[config.mk]
export PLATFORM = asap7
export DESIGN_NAME = dsp_duc_tx
export DESIGN_NICKNAME = d
export VERILOG_FILES = /design/src/rtl/dsp_duc_tx_pkg.sv /design/src/rtl/nco_sin_lut.sv /design/src/rtl/dsp_duc_tx.sv
export SDC_FILE = /design/constraint.sdc
export NUM_CORES = 2
export LEC_CHECK = 0
export ABC_CLOCK_PERIOD_IN_PS = 860
export BUFFER_PORTS_ARGS = -buffer_cell BUFx2_ASAP7_75t_R
export CORE_UTILIZATION = 60
export CORNER = BC
export CTS_BUF_LIST = BUFx8_ASAP7_75t_R
export CTS_CLUSTER_SIZE = 28
export DETAILED_ROUTE_END_ITERATION = 8
export PLACE_DENSITY = 0.84
export SLEW_MARGIN = 10
export SYNTH_ARGS = -nofsm -noshare
export SYNTH_HDL_FRONTEND = slang
export SYNTH_HIERARCHICAL = 1
export SYNTH_MEMORY_MAX_BITS = 65536
export SYNTH_MINIMUM_KEEP_SIZE = 0
export SYNTH_SLANG_ARGS = --single-unit
export TNS_END_PERCENT = 20
[constraint.sdc]
# times in ps, capacitances in fF
create_clock -name clk_i -period 860 [get_ports clk_i]
set_clock_uncertainty 20 [all_clocks]
set_input_delay 86 -clock clk_i [delete_from_list [all_inputs] [get_ports clk_i]]
set_output_delay 86 -clock clk_i [all_outputs]
set_load 0.5 [all_outputs]
[src/rtl/dsp_duc_tx_pkg.sv]
// Shared constants, sample types and the output saturation helper for the DUC transmit path.
package dsp_duc_tx_pkg;

    localparam int LUT_DEPTH  = 256;
    localparam int LUT_AW     = $clog2(LUT_DEPTH);
    localparam int SAMPLE_W   = 16;
    localparam int ACC_W      = 33;
    localparam int FRAC_SHIFT = 15;

    localparam logic signed [ACC_W-1:0] ROUND_CONST    = 33'sd16384;
    localparam logic [LUT_AW-1:0]       QUARTER_OFFSET = LUT_AW'(LUT_DEPTH / 4);

    typedef struct packed {
        logic signed [SAMPLE_W-1:0] i;
        logic signed [SAMPLE_W-1:0] q;
    } iq_t;

    function automatic logic signed [SAMPLE_W-1:0] sat_sample(input logic signed [ACC_W-1:0] v);
        logic signed [SAMPLE_W-1:0] r;
        if (v > 33'sd32767) begin
            r = 16'sh7FFF;
        end else if (v < -33'sd32768) begin
            r = 16'sh8000;
        end else begin
            r = v[SAMPLE_W-1:0];
        end
        return r;
    endfunction

endpackage

[src/rtl/nco_sin_lut.sv]
// Dual-read sine ROM (256 x 16 bit, amplitude 32767) with one registered output per port.
// Only the first quarter wave is stored; the rest is folded by symmetry.
module nco_sin_lut
    import dsp_duc_tx_pkg::*;
(
    input  logic                       clk_i,
    input  logic                       rst_i,
    input  logic [LUT_AW-1:0]          sin_idx_i,
    input  logic [LUT_AW-1:0]          cos_idx_i,
    output logic signed [SAMPLE_W-1:0] sin_o,
    output logic signed [SAMPLE_W-1:0] cos_o
);

    function automatic logic signed [SAMPLE_W-1:0] quarter(input logic [6:0] k);
        logic signed [SAMPLE_W-1:0] v;
        case (k)
            7'd0:  v = 16'sd0;     7'd1:  v = 16'sd804;   7'd2:  v = 16'sd1608;  7'd3:  v = 16'sd2410;
            7'd4:  v = 16'sd3212;  7'd5:  v = 16'sd4011;  7'd6:  v = 16'sd4808;  7'd7:  v = 16'sd5602;
            7'd8:  v = 16'sd6393;  7'd9:  v = 16'sd7179;  7'd10: v = 16'sd7962;  7'd11: v = 16'sd8739;
            7'd12: v = 16'sd9512;  7'd13: v = 16'sd10278; 7'd14: v = 16'sd11039; 7'd15: v = 16'sd11793;
            7'd16: v = 16'sd12539; 7'd17: v = 16'sd13279; 7'd18: v = 16'sd14010; 7'd19: v = 16'sd14732;
            7'd20: v = 16'sd15446; 7'd21: v = 16'sd16151; 7'd22: v = 16'sd16846; 7'd23: v = 16'sd17530;
            7'd24: v = 16'sd18204; 7'd25: v = 16'sd18868; 7'd26: v = 16'sd19519; 7'd27: v = 16'sd20159;
            7'd28: v = 16'sd20787; 7'd29: v = 16'sd21403; 7'd30: v = 16'sd22005; 7'd31: v = 16'sd22594;
            7'd32: v = 16'sd23170; 7'd33: v = 16'sd23731; 7'd34: v = 16'sd24279; 7'd35: v = 16'sd24811;
            7'd36: v = 16'sd25329; 7'd37: v = 16'sd25832; 7'd38: v = 16'sd26319; 7'd39: v = 16'sd26790;
            7'd40: v = 16'sd27245; 7'd41: v = 16'sd27683; 7'd42: v = 16'sd28105; 7'd43: v = 16'sd28510;
            7'd44: v = 16'sd28898; 7'd45: v = 16'sd29268; 7'd46: v = 16'sd29621; 7'd47: v = 16'sd29956;
            7'd48: v = 16'sd30273; 7'd49: v = 16'sd30571; 7'd50: v = 16'sd30852; 7'd51: v = 16'sd31113;
            7'd52: v = 16'sd31356; 7'd53: v = 16'sd31580; 7'd54: v = 16'sd31785; 7'd55: v = 16'sd31971;
            7'd56: v = 16'sd32137; 7'd57: v = 16'sd32285; 7'd58: v = 16'sd32412; 7'd59: v = 16'sd32521;
            7'd60: v = 16'sd32609; 7'd61: v = 16'sd32678; 7'd62: v = 16'sd32728; 7'd63: v = 16'sd32757;
            7'd64: v = 16'sd32767;
            default: v = 16'sd0;
        endcase
        return v;
    endfunction

    // Second and fourth quarters mirror the index; the lower half of the circle negates.
    function automatic logic signed [SAMPLE_W-1:0] sine(input logic [LUT_AW-1:0] idx);
        logic [6:0]                 k;
        logic signed [SAMPLE_W-1:0] m;
        if (idx[6]) begin
            k = 7'd64 - {1'b0, idx[5:0]};
        end else begin
            k = {1'b0, idx[5:0]};
        end
        m = quarter(k);
        return idx[7] ? -m : m;
    endfunction

    always_ff @(posedge clk_i) begin
        if (rst_i) begin
            sin_o <= '0;
            cos_o <= '0;
        end else begin
            sin_o <= sine(sin_idx_i);
            cos_o <= sine(cos_idx_i);
        end
    end

endmodule

[src/rtl/dsp_duc_tx.sv]
// Digital up-converter: IQ sample FIFO, zero-order hold at 1/INTERP rate, NCO quadrature mix
// to a real 16-bit DAC stream with round-half-up and saturation.
module dsp_duc_tx
    import dsp_duc_tx_pkg::*;
#(
    parameter logic [31:0] FREQ       = 32'h6400_0000,
    parameter int          INTERP     = 8,
    parameter int          FIFO_DEPTH = 4
) (
    input  logic                       clk_i,
    input  logic                       rst_i,
    input  logic                       en_i,
    input  logic [31:0]                data_i,
    input  logic                       valid_i,
    output logic                       ready_o,
    output logic signed [SAMPLE_W-1:0] dac_data_o,
    output logic                       dac_valid_o,
    output logic                       underrun_o
);

    localparam int PW = $clog2(FIFO_DEPTH);
    localparam int CW = $clog2(INTERP);
    localparam logic [PW:0]   DEPTH_C  = (PW + 1)'(FIFO_DEPTH);
    localparam logic [CW-1:0] CNT_LAST = CW'(INTERP - 1);

    logic [31:0]   fifo_mem_q [FIFO_DEPTH];
    logic [PW-1:0] wr_ptr_q, rd_ptr_q;
    logic [PW:0]   count_q;
    logic          push, pop, boundary;

    logic [CW-1:0] cnt_q, cnt_d;
    iq_t           hold_q, hold_d;
    logic          underrun_q, underrun_d;
    logic [31:0]   phase_q;

    logic signed [SAMPLE_W-1:0]   sin_s, cos_s;
    logic signed [2*SAMPLE_W-1:0] prod_ic_q, prod_qs_q;
    logic signed [ACC_W-1:0]      ext_ic, ext_qs, sum_q;
    logic signed [SAMPLE_W-1:0]   dac_q;
    logic [3:0]                   vld_q;

    assign ready_o  = (count_q != DEPTH_C);
    assign push     = valid_i & ready_o;
    assign boundary = en_i & (cnt_q == CNT_LAST);
    assign pop      = boundary & (count_q != '0);

    // Sample FIFO; pointers wrap naturally because the depth is a power of two.
    always_ff @(posedge clk_i) begin
        if (rst_i) begin
            wr_ptr_q <= '0;
            rd_ptr_q <= '0;
            count_q  <= '0;
        end else begin
            if (push) begin
                fifo_mem_q[wr_ptr_q] <= data_i;
                wr_ptr_q             <= wr_ptr_q + 1'b1;
            end
            if (pop) begin
                rd_ptr_q <= rd_ptr_q + 1'b1;
            end
            count_q <= count_q + {{PW{1'b0}}, push} - {{PW{1'b0}}, pop};
        end
    end

    always_comb begin
        cnt_d      = cnt_q;
        hold_d     = hold_q;
        underrun_d = underrun_q;
        if (!en_i) begin
            cnt_d  = '0;
            hold_d = '0;
        end else if (boundary) begin
            cnt_d = '0;
            if (count_q != '0) begin
                hold_d = fifo_mem_q[rd_ptr_q];
            end else begin
                hold_d     = '0;
                underrun_d = 1'b1;
            end
        end else begin
            cnt_d = cnt_q + 1'b1;
        end
    end

    // The LUT registers its output on the same edge the hold register loads, so both use one phase.
    always_ff @(posedge clk_i) begin
        if (rst_i) begin
            cnt_q      <= '0;
            hold_q     <= '0;
            underrun_q <= 1'b0;
            phase_q    <= '0;
        end else begin
            cnt_q      <= cnt_d;
            hold_q     <= hold_d;
            underrun_q <= underrun_d;
            phase_q    <= phase_q + FREQ;
        end
    end

    nco_sin_lut u_lut (
        .clk_i     (clk_i),
        .rst_i     (rst_i),
        .sin_idx_i (phase_q[31:24]),
        .cos_idx_i (phase_q[31:24] + QUARTER_OFFSET),
        .sin_o     (sin_s),
        .cos_o     (cos_s)
    );

    assign ext_ic = {prod_ic_q[2*SAMPLE_W-1], prod_ic_q};
    assign ext_qs = {prod_qs_q[2*SAMPLE_W-1], prod_qs_q};

    always_ff @(posedge clk_i) begin
        if (rst_i) begin
            prod_ic_q <= '0;
            prod_qs_q <= '0;
            sum_q     <= '0;
            dac_q     <= '0;
            vld_q     <= '0;
        end else begin
            prod_ic_q <= $signed(hold_q.i) * cos_s;
            prod_qs_q <= $signed(hold_q.q) * sin_s;
            sum_q     <= (ext_ic - ext_qs + ROUND_CONST) >>> FRAC_SHIFT;
            dac_q     <= sat_sample(sum_q);
            vld_q     <= {vld_q[2:0], 1'b1};
        end
    end

    assign dac_data_o  = dac_q;
    assign dac_valid_o = vld_q[3];
    assign underrun_o  = underrun_q;

endmodule

==> results.json <==
{
  "root_buffer": "BUFx8",
  "fin_setup_tns_ps": 0,
  "place_ws_ps": 46.6,
  "die_area_um2": 1120,
  "synth_cell_types": 53,
  "gr-usage-m3": 0.272,
  "grt_pass1_wl_um": 19300,
  "die_h_um": 33.4,
  "start_kind": "flip-flop",
  "status": "completed",
  "postCtsSetupBuffers": 0,
  "netlist_instances": 5279,
  "cts_resized": 0,
  "place_hpwl_um": 9080,
  "path_buf_inv": 3,
  "dr.pass1.iters": 4,
  "hp-class": "flip-flop to flip-flop",
  "setup_viol": 0,
  "yosysWarningCount": 33,
  "synth_flop_cell": "DFFHQNx1",
  "cp_slowest_stage_delay_ps": 99,
  "p_leak_nw": 442,
  "drt_first_iter_violations": 1190,
  "area_delta_synth_final_pct": 0.0591,
  "endpoint_kind": "flip-flop",
  "crit_path_max_fanout": 17,
  "fin_ws_ps": 34.7,
  "num_io_pins": 55,
  "fin_crit_ps": 825,
  "grt.m2_usage": 0.299,
  "slew_headroom": 0.188,
  "grt_overflow": 0,
  "grt_pass1_vias": 38600,
  "slowest_stage": "FAx1",
  "drc": 0,
  "final_common_cell": "INVx1",
  "max_slew.worst_pin.slew_ps": 260,
  "grt_max_degree": 125,
  "clock_sinks": 313,
  "max_freq_mhz": 1210,
  "clock_latency_ps": 68,
  "cts_buffers": 37,
  "gp_congestion": 0.621,
  "synth.avg_cell_area_um2": 0.112,
  "cts_buffer_depth": 3,
  "ir_drop_uv": 2590,
  "wl_per_cell_um": 2.21,
  "power_density_nw_per_um2": 4380,
  "async_flop_share": 0,
  "avgViaCountPerCell": 7.74,
  "fillers": 4804,
  "layout_common_cells": "INVx1 (995), AND2x2 (669), FAx1 (462)",
  "drv_cap": 0,
  "portBuffers": 54,
  "m4_usage": 0.0382,
  "yosysSeqAreaShare": 0.154,
  "drv_slew": 0,
  "synth_area_um2": 592,
  "critical_path_arrival_ps": 860,
  "fin_crit_sh": 0.960,
  "start_util": 0.602,
  "rsz0062_at_grt": "no",
  "ys_ff_latch": 313,
  "cts_tree": "done",
  "wl_m3_um": 6100,
  "vias": 41900,
  "antenna_cells": 0,
  "chipWidth_um": 33.4,
  "crit_top_cell": "FAx1",
  "row_count": 116,
  "clk_pin_slew_ps": 16,
  "grt-busiest-layer": "M2",
  "drive_gt1_frac": 0.352,
  "cts_hold_buf": 0,
  "wl_m2_um": 3760,
  "grt_use_total": 0.129,
  "num-nets-final": 5585,
  "crit_family": "adder cells",
  "cp_cell_sequence": "INVx1 -> AND2x2 -> FAx1 -> XNOR2x2 -> AND3x1 -> NOR2x1 -> FAx1 -> INVx1 -> FAx1 -> INVx1 -> FAx1 -> AND2x2 -> AND3x1 -> OA21x2 -> OR5x1 -> AO31x2 -> AO21x1 -> AO31x2 -> OA221x2 -> OR4x1 -> AND4x1 -> OR4x1 -> NAND2x1",
  "drtAntennaViolNets": 0,
  "wl_um": 12000,
  "required_ps": 895,
  "m4_length_um": 1840,
  "hold_violations": 0,
  "fin_util": 0.603,
  "worstSetupPathType": "flip-flop to flip-flop",
  "htree_levels": 2,
  "core_um2": 983
}
==> cells by family after synthesis <==
kind of cell / count (synthesis) / share of synthesized area
simple gates: 1648 / 0.248
buf+inv: 1312 / 0.114
compound gates: 1066 / 0.200
fa+ha+maj: 568 / 0.183
xor+xnor: 371 / 0.101
flops: 313 / 0.154
other cells: 1 / 0.0000739
==> registers in the layout, summed over array words and instances (netlist names), named ones only <==
register	count
wr_ptr_q	2
u_lut/sin_o	16
sum_q	18
dac_data_o	16
cnt_q	3
hold_q	32
underrun_o	1
prod_qs_q	32
rd_ptr_q	2
count_q	3
phase_q	6
u_lut/cos_o	16
vld_q	4
fifo_mem_q	128
prod_ic_q	32
==> power breakdown <==
group | switching, mW | total [mW] | internal (mW)
registers | 0.111 | 0.959 | 0.847
logic | 0.589 | 1.18 | 0.590
clock network | 0.213 | 0.453 | 0.241
total | 0.913 | 2.59 | 1.68
==> area by class of cell <==
| class | instances | area, um^2 | share of cell area |
|---|---|---|---|
| Multi-Input combinational cell | 3653 | 433 | 0.731 |
| Tap cell | 291 | 8.49 | 0.0143 |
| Tie cell | 16 | 0.700 | 0.00118 |
| Sequential cell | 313 | 91.3 | 0.154 |
| Timing Repair Buffer | 74 | 5.80 | 0.00980 |
| Clock inverter | 23 | 1.69 | 0.00286 |
| Clock buffer | 44 | 7.70 | 0.0130 |
| Inverter | 992 | 43.6 | 0.0736 |
==> synth_stat cells, types with 53 or more instances <==
| library cell | n | area share |
|---|---|---|
| AND2x2 | 669 | 0.099 |
| AND3x1 | 152 | 0.022 |
| AO21x1 | 343 | 0.051 |
| AO32x1 | 53 | 0.010 |
| AOI21x1 | 70 | 0.014 |
| BUFx2 | 306 | 0.038 |
| DFFHQNx1 | 313 | 0.15 |
| FAx1 | 462 | 0.16 |
| INVx1 | 988 | 0.073 |
| MAJx2 | 106 | 0.024 |
| NAND2x1 | 241 | 0.036 |
| NOR2x1 | 303 | 0.045 |
| OA211x2 | 142 | 0.028 |
| OA21x2 | 242 | 0.042 |
| OAI21x1 | 54 | 0.011 |
| OR2x2 | 93 | 0.014 |
| OR3x1 | 97 | 0.014 |
| XNOR2x2 | 213 | 0.058 |
| XOR2x2 | 137 | 0.037 |
==> through the flow <==
step / total power [mW] / hold slack (ps) / std cells / instance area (um^2)
CTS: 2.58 / 8.61 / 5406 / 592
finish: 2.59 / 10.7 / 5406 / 592
detailed placement: 2.14 / 12.9 / 5339 / 583
global route: 2.67 / 10.7 / 5406 / 592
floorplan: 2.05 / 12.3 / 5294 / 593
global placement: 2.13 / 12.6 / 5339 / 583
==> final timing paths <==
check / to / cells past startpoint / startpoint / slack, ps
setup reg to reg: prod_ic_q[24] / 23 / hold_q[18] / 35
hold reg to reg: dac_data_o[13] / 1 / sum_q[13] / 11
setup / recovery: prod_ic_q[24] / 23 / hold_q[18] / 35
hold / removal: dac_data_o[13] / 1 / sum_q[13] / 11
==> layer usage <==
metal | part of all wire | up-vias
M7 | 0 | -
M1 | - | 15300
M4 | 0.15 | 241
M5 | 0.023 | 2
M2 | 0.31 | 23000
M3 | 0.51 | 3351
M6 | 0 | 0
(Power assumes the default switching activity.)
